===== config.mk =====
export PLATFORM = asap7
export DESIGN_NAME = processing_unit_param
export DESIGN_NICKNAME = d
export VERILOG_FILES = /design/src/rtl/processing_unit_param.sv
export SDC_FILE = /design/constraint.sdc
export NUM_CORES = 1
export LEC_CHECK = 0
export ABC_CLOCK_PERIOD_IN_PS = 1114
export BUFFER_PORTS_ARGS = -buffer_cell BUFx3_ASAP7_75t_R
export CORE_ASPECT_RATIO = 0.6
export CORE_UTILIZATION = 48
export CORNER = TC
export CTS_BUF_LIST = BUFx16f_ASAP7_75t_R
export DETAILED_ROUTE_END_ITERATION = 12
export HOLD_SLACK_MARGIN = 12.0
export PLACE_DENSITY_LB_ADDON = 0.3
export SYNTH_ARGS = -nofsm -noshare
export SYNTH_HDL_FRONTEND = slang
export SYNTH_SLANG_ARGS = --single-unit

===== constraint.sdc =====
# times in ps, capacitances in fF
create_clock -name clk -period 1114 [get_ports clk]
set_input_delay 222.8 -clock clk [delete_from_list [all_inputs] [get_ports clk]]
set_output_delay 222.8 -clock clk [all_outputs]
set_load 1 [all_outputs]

===== src/rtl/processing_unit_param.sv =====
// processing_unit_param
// Parametrised RISC datapath: register file, program counter, instruction
// register, operand register Y, NZCV flag register, address register, ALU and
// the Bus_1 / Bus_2 source multiplexers. Every control input comes from an
// external controller.
//
// Ports
//   clk, rst              rising-edge clock, synchronous active-high reset
//   stall                 holds every register when high
//   mem_read_data         memory data, a Bus_2 source
//   RF_W_Addr, RF_We      register-file write port (data = Bus_2)
//   PC_Ld, PC_Inc         PC load (wins) / increment
//   sel_PC_Offset_Update  PC load source: 0 = PC + sext(IR[7:0]) - 1, 1 = Bus_2
//   Sel_Bus_1_MUX         Bus_1 source: R[n], PC, IR immediate, else 0
//   Sign_Ext_Flag         immediate sign- (1) or zero- (0) extension
//   IR_Ld, Reg_Y_Ld,
//   Reg_A_Ld, Flags_Ld    register load enables
//   Sel_Bus_2_MUX         Bus_2 source: ALU, Bus_1, memory, 0
//   instruction, address  IR and Reg_A contents
//   Bus_1                 current Bus_1 value
//   RF_Ry_Zero            Reg_Y == 0
//   alu_zero/neg/carry/ovf registered Z/N/C/V flags
module processing_unit_param #(
  parameter int DATA_WIDTH    = 16,
  parameter int ADDR_WIDTH    = 8,
  parameter int NUM_REGS      = 16,
  parameter int RF_ADDR_WIDTH = $clog2(NUM_REGS),
  parameter int SEL1_WIDTH    = $clog2(NUM_REGS + 2),
  parameter bit R0_ZERO       = 1'b0
) (
  input  logic                     clk,
  input  logic                     rst,
  input  logic                     stall,
  input  logic [DATA_WIDTH-1:0]    mem_read_data,
  input  logic [RF_ADDR_WIDTH-1:0] RF_W_Addr,
  input  logic                     RF_We,
  input  logic                     PC_Ld,
  input  logic                     PC_Inc,
  input  logic                     sel_PC_Offset_Update,
  input  logic [SEL1_WIDTH-1:0]    Sel_Bus_1_MUX,
  input  logic                     Sign_Ext_Flag,
  input  logic                     IR_Ld,
  input  logic                     Reg_Y_Ld,
  input  logic [1:0]               Sel_Bus_2_MUX,
  input  logic                     Reg_A_Ld,
  input  logic                     Flags_Ld,
  output logic [DATA_WIDTH-1:0]    instruction,
  output logic [ADDR_WIDTH-1:0]    address,
  output logic [DATA_WIDTH-1:0]    Bus_1,
  output logic                     RF_Ry_Zero,
  output logic                     alu_zero,
  output logic                     alu_neg,
  output logic                     alu_carry,
  output logic                     alu_ovf
);

  localparam int DW = DATA_WIDTH;
  localparam int AW = ADDR_WIDTH;

  typedef enum logic [3:0] {
    OP_ZERO = 4'd0, OP_ADD = 4'd1, OP_SUB = 4'd2, OP_AND = 4'd3, OP_OR = 4'd4,
    OP_XOR  = 4'd5, OP_NOT = 4'd6, OP_SHL = 4'd7, OP_SHR = 4'd8
  } alu_op_e;

  // State
  logic [DW-1:0] rf_q [NUM_REGS];
  logic [DW-1:0] rf_d [NUM_REGS];
  logic [AW-1:0] pc_q, pc_d;
  logic [DW-1:0] ir_q, ir_d;
  logic [DW-1:0] reg_y_q, reg_y_d;
  logic [AW-1:0] reg_a_q, reg_a_d;
  logic [3:0]    flags_q, flags_d;   // {N, Z, C, V}

  // Datapath nets
  logic [DW-1:0] imm;
  logic [AW-1:0] pc_ofs;
  logic [DW-1:0] bus_1, bus_2;
  logic [3:0]    opcode;
  logic [DW-1:0] alu_out;
  logic [DW:0]   add_wide;
  logic          alu_c, alu_v;

  // Immediate for Bus_1 follows Sign_Ext_Flag; the branch offset is always signed.
  assign imm    = {{(DW-8){Sign_Ext_Flag & ir_q[7]}}, ir_q[7:0]};
  assign pc_ofs = AW'($signed(ir_q[7:0]));
  assign opcode = ir_q[DW-1:DW-4];

  // NOTE: combinational blocks assign every output a default first, so no
  // path leaves a value unassigned and no latch is inferred.
  always_comb begin
    bus_1 = '0;
    if (Sel_Bus_1_MUX < SEL1_WIDTH'(NUM_REGS)) begin
      if (!(R0_ZERO && Sel_Bus_1_MUX == '0)) begin
        bus_1 = rf_q[Sel_Bus_1_MUX[RF_ADDR_WIDTH-1:0]];
      end
    end else if (Sel_Bus_1_MUX == SEL1_WIDTH'(NUM_REGS)) begin
      bus_1 = DW'(pc_q);
    end else if (Sel_Bus_1_MUX == SEL1_WIDTH'(NUM_REGS + 1)) begin
      bus_1 = imm;
    end
  end

  // ALU: A = Reg_Y, B = Bus_1.
  always_comb begin
    alu_out  = '0;
    alu_c    = 1'b0;
    alu_v    = 1'b0;
    add_wide = '0;
    case (opcode)
      OP_ZERO: alu_out = '0;
      OP_ADD: begin
        add_wide = {1'b0, reg_y_q} + {1'b0, bus_1};
        alu_out  = add_wide[DW-1:0];
        alu_c    = add_wide[DW];
        // Overflow: like-signed operands producing a result of the other sign.
        alu_v    = (reg_y_q[DW-1] == bus_1[DW-1]) && (alu_out[DW-1] != reg_y_q[DW-1]);
      end
      OP_SUB: begin
        alu_out = reg_y_q - bus_1;
        alu_c   = reg_y_q < bus_1;   // borrow
        alu_v   = (reg_y_q[DW-1] != bus_1[DW-1]) && (alu_out[DW-1] != reg_y_q[DW-1]);
      end
      OP_AND: alu_out = reg_y_q & bus_1;
      OP_OR:  alu_out = reg_y_q | bus_1;
      OP_XOR: alu_out = reg_y_q ^ bus_1;
      OP_NOT: alu_out = ~bus_1;
      OP_SHL: begin
        alu_out = {reg_y_q[DW-2:0], 1'b0};
        alu_c   = reg_y_q[DW-1];
      end
      OP_SHR: begin
        alu_out = {1'b0, reg_y_q[DW-1:1]};
        alu_c   = reg_y_q[0];
      end
      default: alu_out = bus_1;
    endcase
  end

  always_comb begin
    case (Sel_Bus_2_MUX)
      2'd0:    bus_2 = alu_out;
      2'd1:    bus_2 = bus_1;
      2'd2:    bus_2 = mem_read_data;
      default: bus_2 = '0;
    endcase
  end

  // Next state: hold by default; stall blocks every update.
  always_comb begin
    rf_d    = rf_q;
    pc_d    = pc_q;
    ir_d    = ir_q;
    reg_y_d = reg_y_q;
    reg_a_d = reg_a_q;
    flags_d = flags_q;
    if (!stall) begin
      if (RF_We && !(R0_ZERO && RF_W_Addr == '0)) rf_d[RF_W_Addr] = bus_2;
      if (PC_Ld) begin
        pc_d = sel_PC_Offset_Update ? bus_2[AW-1:0] : pc_q + pc_ofs - AW'(1);
      end else if (PC_Inc) begin
        pc_d = pc_q + AW'(1);
      end
      if (IR_Ld)    ir_d    = bus_2;
      if (Reg_Y_Ld) reg_y_d = bus_2;
      if (Reg_A_Ld) reg_a_d = bus_2[AW-1:0];
      if (Flags_Ld) flags_d = {alu_out[DW-1], alu_out == '0, alu_c, alu_v};
    end
  end

  // NOTE: state is updated with non-blocking assignments only, so every flop
  // samples pre-edge values and a same-edge RF write is unseen on Bus_1 until
  // the next cycle.
  always_ff @(posedge clk) begin
    if (rst) begin
      // NOTE: the register file is built from flops and must read 0 after
      // reset, so it is cleared here along with the other registers.
      for (int i = 0; i < NUM_REGS; i++) rf_q[i] <= '0;
      pc_q    <= '0;
      ir_q    <= '0;
      reg_y_q <= '0;
      reg_a_q <= '0;
      flags_q <= '0;
    end else begin
      rf_q    <= rf_d;
      pc_q    <= pc_d;
      ir_q    <= ir_d;
      reg_y_q <= reg_y_d;
      reg_a_q <= reg_a_d;
      flags_q <= flags_d;
    end
  end

  assign instruction = ir_q;
  assign address     = reg_a_q;
  assign Bus_1       = bus_1;
  assign RF_Ry_Zero  = (reg_y_q == '0);
  assign alu_neg     = flags_q[3];
  assign alu_zero    = flags_q[2];
  assign alu_carry   = flags_q[1];
  assign alu_ovf     = flags_q[0];

endmodule

# Word level (Yosys, flattened, before mapping)

Cells that the tools add are included.

Register bits after elaboration: 308
Bits in latches: 0
Bits in writable memories: 0
Bits in read-only memories: 0
Input bits: 39
Output and inout bits: 45
Logic and storage cells: 85
Memories: 0

$add $sub $neg: 5
$mul: 0
Divide/modulo/power cells: 0
$lt $le $gt $ge: 5
Eq/ne operators: 16
Shift operators: 0
Muxes and demuxes: 16
Bitwise operators: 8
Reductions and logical operators: 14

Operators by type and width:

| operator            | number |
|---|---|
| $bwmux 256          | 1 |
| $pmux 16 s9         | 1 |
| $mux 16             | 6 |
| $bmux 16 s4         | 1 |
| $demux 16 s4        | 1 |
| $pmux 16 s3         | 1 |
| $logic_not 16->1    | 2 |
| $mux 8              | 3 |
| $add 16x16->17      | 1 |
| $and 16x16->16      | 1 |
| $eq 4x3->1 const B  | 4 |
| $lt 16x16->1        | 1 |
| $not 16->16         | 1 |
| $or 16x16->16       | 1 |
| $sub 16x16->16      | 1 |
| $xor 16x16->16      | 1 |
| $reduce_and 2->1    | 6 |
| $eq 5x5->1 const B  | 2 |
| $ge 5x5->1 const B  | 2 |
| $not 4->5           | 2 |
| $add 8x1->8 const B | 1 |
| $add 8x8->8         | 1 |
| $eq 4x2->1 const B  | 2 |
| $sub 8x1->8 const B | 1 |
| other kinds (16)    | 20 |

# Depth between registers and ports, before layout

Depth in word-level cells: 10
Mapped depth: 30
Mapped depth without buffers: 25

# Worst setup path before layout

Ideal clock, no wire load.

Path kind: input to register
Start point: input Sel_Bus_1_MUX[0]
End point: register ir_q[14] (netlist: instruction[14])
Library setup time: 6.8 ps
Arrival: 1058.5 ps
Data required time: 1107.2 ps
Setup slack: 48.7 ps
Stages: 30
Buffers on the path: 5
Cells stage by stage: BUFx12f BUFx6f BUFx3 AND2x2 AO21x1 AO221x1 NOR2x1 NOR3x1 INVx2 FAx1 MAJx2 MAJx2 AOI221x1 OA21x2 MAJx2 MAJx2 OA21x2 MAJx2 MAJx2 FAx1 INVx1 OA222x2 OA211x2 OAI21x1 OR2x2 AO21x1 OA211x2 BUFx3 BUFx3 OA211x2

Cells in the longest elaborated chain, start to end: 8
Elaborated cells between the ends (all ways): 18
Classes of those cells: 2 x add/sub; 1 x order compare; 2 x eq/ne; 8 x mux; 5 x bitwise

Ends and longest elaborated chain:

| element                                          | line     | RTL |
|---|---|---|
| from (decl)                                      | 40       | `input logic [SEL1_WIDTH-1:0] Sel_Bus_1_MUX,` |
| $not 4->5 (not written as such)                  | 94       | `bus_1 = rf_q[Sel_Bus_1_MUX[RF_ADDR_WIDTH-1:0]];` |
| $bmux 16 s4                                      | 94       |  |
| $mux 16 (not written as such) (2 in a row)       | 94       |  |
| $mux 16 *                                        | 92       | `if (Sel_Bus_1_MUX < SEL1_WIDTH'(NUM_REGS)) begin` |
| net Bus_1[1]                                     | 49       | `output logic [DATA_WIDTH-1:0] Bus_1,` |
| $sub 16x16->16 or $add 16x16->17 (tied branches) | 119, 112 |  |
| $pmux 16 s9 *                                    | 109      | `case (opcode)` |
| $pmux 16 s3 *                                    | 140      | `case (Sel_Bus_2_MUX)` |
| to (signal assigned)                             | 186      | `ir_q <= ir_d;` |
| to (decl)                                        | 69       | `logic [DW-1:0] ir_q, ir_d;` |

The timed path passes the listed nets; every way through them passes the cells marked *. The select of a mux whose other input is x is not followed.
A chain may end at the register's enable or synchronous reset.

# Final worst setup path

Start point: input Sel_Bus_1_MUX[0]
End point: register rf_q[158] in the netlist's numbering

Cells in the longest elaborated chain, start to end: 9
Elaborated cells between the ends (all ways): 19
Classes of those cells: 2 x add/sub; 1 x order compare; 2 x eq/ne; 9 x mux; 5 x bitwise

Ends and longest elaborated chain:

| element                                    | line | RTL |
|---|---|---|
| $not 4->5 (not written as such)            | 94   |  |
| $bmux 16 s4                                | 94   |  |
| $mux 16 (not written as such) (2 in a row) | 94   |  |
| $mux 16 *                                  | 92   |  |
| $sub 16x16->16 (tied with other cells)     | 119  | `alu_out = reg_y_q - bus_1;` |
| $pmux 16 s9                                | 109  |  |
| $pmux 16 s3 *                              | 140  |  |
| $bwmux 256 *                               | 157  | `if (RF_We && !(R0_ZERO && RF_W_Addr == '0)) rf_d[RF_W_Addr] = bus_2;` |
| to (signal assigned)                       | 184  | `rf_q <= rf_d;` |
| to (decl)                                  | 66   | `logic [DW-1:0] rf_q [NUM_REGS];` |

Every way passes the cells marked *; elsewhere a longest branch is shown, timed or not. The select of a mux whose other input is x is not followed.

==> flow_metrics.tcl <==
set metrics [dict create \
    outcome "complete, no violations" \
    wirelength_um 7790 \
    synth_common_cells "OA211x2 (330), DFFHQNx1 (308), NAND2x1 (282), AO21x1 (273), BUFx2 (177)" \
    ys_seq_elements 308 \
    clock_sinks 308 \
    netlist_area_sq_um 283 \
    grt_pass1_wl_um 11400 \
    vias 22800 \
    drc_errors 0 \
    synth_top_area_cell "DFFHQNx1" \
    hold_ws_ps 65.7 \
    max_stage_delay_ps 73 \
    avgRoutedWirePerCell_um 3.25 \
    gp_congestion 0.635 \
    grt_pass1_vias 19200 \
    syn-instance-count 2291 \
    cts_tree "done" \
    core-area_sq_um 582 \
    area_delta_synth_final_pct 1.86 \
    hold_viol 0 \
    clkLatencyLatePin_ps 76 \
    regArea_sq_um 89.8 \
    path_common_cell "OA211x2" \
    synth_nets 2339 \
    end_kind "register" \
    pin_count 84 \
    htreeDepth 1 \
    p_per_area_nw_per_um2 2670 \
    diodes 0 \
    ys_top_cells_by_area "DFFHQNx1 (32%), OA211x2 (14%), NAND2x1 (8.7%), AO21x1 (8.5%), BUFx2 (4.6%)" \
    fin_crit_ps 1047 \
    die_area_sq_um 693 \
    syn_area_per_cell_sq_um 0.123 \
    crit_type "input port to register" \
    avgViaCountPerCell 9.52 \
    critPathSlowestCell "AO32x1" \
    cp.required_ps 1177 \
    chipHeight_um 20.8 \
    yosys_most_used_dff "DFFHQNx1" \
    wl_m4_um 1320 \
    path_cells "BUFx5 > BUFx10 > BUFx6f > BUFx10 > BUFx3 > NAND2x1 > OA211x2 > OR3x1 > AO21x1 > AO32x1 > AND2x2 > OA21x2 > MAJx2 > MAJx2 > FAx1 > INVx1 > OA222x2 > OA211x2 > OAI21x1 > OR2x2 > AO21x1 > OA211x2 > OA211x2" \
    first_iter_violations 764 \
    rsz0062_at_grt "no" \
    ys_warn_count 1 \
    wl_m2_um 3000 \
    fin_nets 2263 \
    post_cts_resized 0 \
    multi_input_area_sq_um 167 \
    dp_hpwl_um 5210 \
    initial_utilization 0.485 \
    setup_viol 0 \
    critPathLaunchType "input port" \
    cts_hold_buf 0 \
    drive_gt1_frac 0.351 \
    post-route-period-util 0.940 \
    worst_slew_pin_slew_ps 310 \
    synth.distinct_cells 49 \
    grt_max_degree 131 \
    skew_ps 11.0 \
    cts-root-buf "BUFx16f" \
    ir_drop_v 0.00138 \
    async_flop_share 0 \
    leakagePower_nw 266 \
    clk_pin_slew_ps 19 \
    worst_ep_arrival_time_ps 1110 \
    drtPass1Iterations 5 \
    track_usage 0.130 \
    top_layer_used "M6" \
    netlist.area_leader.share 0.318 \
    fin_setup_tns_ps 0 \
    grt-ovfl-total 0 \
    hp-class "register to register" \
    max_clock_freq_mhz 955 \
    critPathMaxFanout 64 \
    dr_wl_m3_um 3320 \
    synth_seq_area_share 0.318 \
    fillers 2844 \
    ant_nets 0 \
    cts_buffers 17 \
    portBuffers 83 \
    fp-row-count 69 \
    die_w_um 33.3 \
    post-cts-setup-buffers 0 \
    post-synth-top-count-cell "OA211x2" \
    cts.path.max_buffers 3 \
    maxSlewViolCount 0 \
    max_cap_violations 0 \
    slew_headroom 0.0311 \
]
[area by class of cell]
cell class,count,share of cell area
Multi-Input combinational cell,1584,0.580
Sequential cell,308,0.312
Timing Repair Buffer,123,0.0387
Inverter,181,0.0284
Clock buffer,17,0.0189
Tap cell,173,0.0175
Clock inverter,12,0.00491
[flip-flops by register name (all words and copies together), names as in the netlist]
signal,count
rf_q,256
reg_y_q,16
pc_q,8
address,8
flags_q,4
instruction,16
[final timing paths]
path	from	end	slack, ps	depth (start not counted)
min reg2reg	rf_q[153]$_SDFFE_PP0P_	rf_q[153]$_SDFFE_PP0P_	66	2
min	rf_q[153]$_SDFFE_PP0P_	rf_q[153]$_SDFFE_PP0P_	66	2
max	Sel_Bus_1_MUX[0]	rf_q[158]$_SDFFE_PP0P_	67	23
max reg2reg	rf_q[193]$_SDFFE_PP0P_	rf_q[158]$_SDFFE_PP0P_	246	25
[routing by layer]
| metal | track usage | vias up |
|---|---|---|
| M1 | - | 7967 |
| M2 | 0.342 | 12400 |
| M3 | 0.231 | 2296 |
| M4 | 0.0487 | 166 |
| M5 | 0.0145 | 6 |
| M6 | 0.00125 | 0 |
| M7 | 0 | - |
[cell families (layout without fill, tap and decap cells)]
family	count (synthesis)	in the layout	synth area share
AO/OA/AOI/OAI	905	905	0.360
AND/OR/NAND/NOR	618	618	0.197
buffers and inverters	399	333	0.0918
flip-flops	308	308	0.318
adder cells (fa/ha/maj)	32	32	0.0172
XOR/XNOR	29	29	0.0165
[through the flow]
| step | total power [mW] | util | std cells | setup WS [ps] | area (sq um) |
|---|---|---|---|---|---|
| global placement | 0.540 | 0.482 | 2368 | 36.8 | 281 |
| detailed placement | 0.542 | 0.482 | 2369 | 20.8 | 281 |
| floorplan | 0.516 | - | 2291 | 48.7 | 283 |
| finish | 0.768 | 0.494 | 2398 | 66.8 | 288 |
| CTS | 0.765 | 0.494 | 2398 | 91.9 | 288 |
| global route | 0.783 | 0.494 | 2398 | 62.2 | 288 |
[report_power, final]
group          switching (mW)  internal [mW]  total (mW)
Combinational           0.105         0.0803       0.186
Clock                   0.124          0.111       0.235
Sequential             0.0102          0.337       0.347
[layout by cell type, fill, tap and decap left out, types with 5 or more instances in the layout]
| cell | instances |
|---|---|
| OR2x2 | 28 |
| XNOR2x2 | 23 |
| XOR2x2 | 5 |
| BUFx3 | 118 |
| OR4x1 | 16 |
| OA222x2 | 7 |
| OAI21x1 | 25 |
| INVx1 | 170 |
| BUFx16f | 17 |
| FAx1 | 9 |
| OR3x1 | 67 |
| AOI211x1 | 10 |
| DFFHQNx1 | 308 |
| AND3x1 | 41 |
| OA21x2 | 68 |
| NOR2x1 | 42 |
| INVx2 | 16 |
| AND4x1 | 17 |
| AO32x1 | 16 |
| NOR3x1 | 5 |
| MAJx2 | 23 |
| OA22x2 | 8 |
| AOI22x1 | 14 |
| AO221x1 | 16 |
| OA211x2 | 330 |
| AO22x1 | 5 |
| AND2x2 | 108 |
| OA31x2 | 5 |
| OAI22x1 | 18 |
| AO21x1 | 273 |
| NAND2x1 | 282 |
| AOI221x1 | 16 |
| AOI21x1 | 85 |
[worst max-delay path: cells and delay by family]
kind,cells,cell delay [ps]
AND/OR/NAND/NOR,4,113
AO/OA/AOI/OAI,10,369
buffers and inverters,6,228
adder cells (fa/ha/maj),3,111
Power figures use the tool's default switching activity.
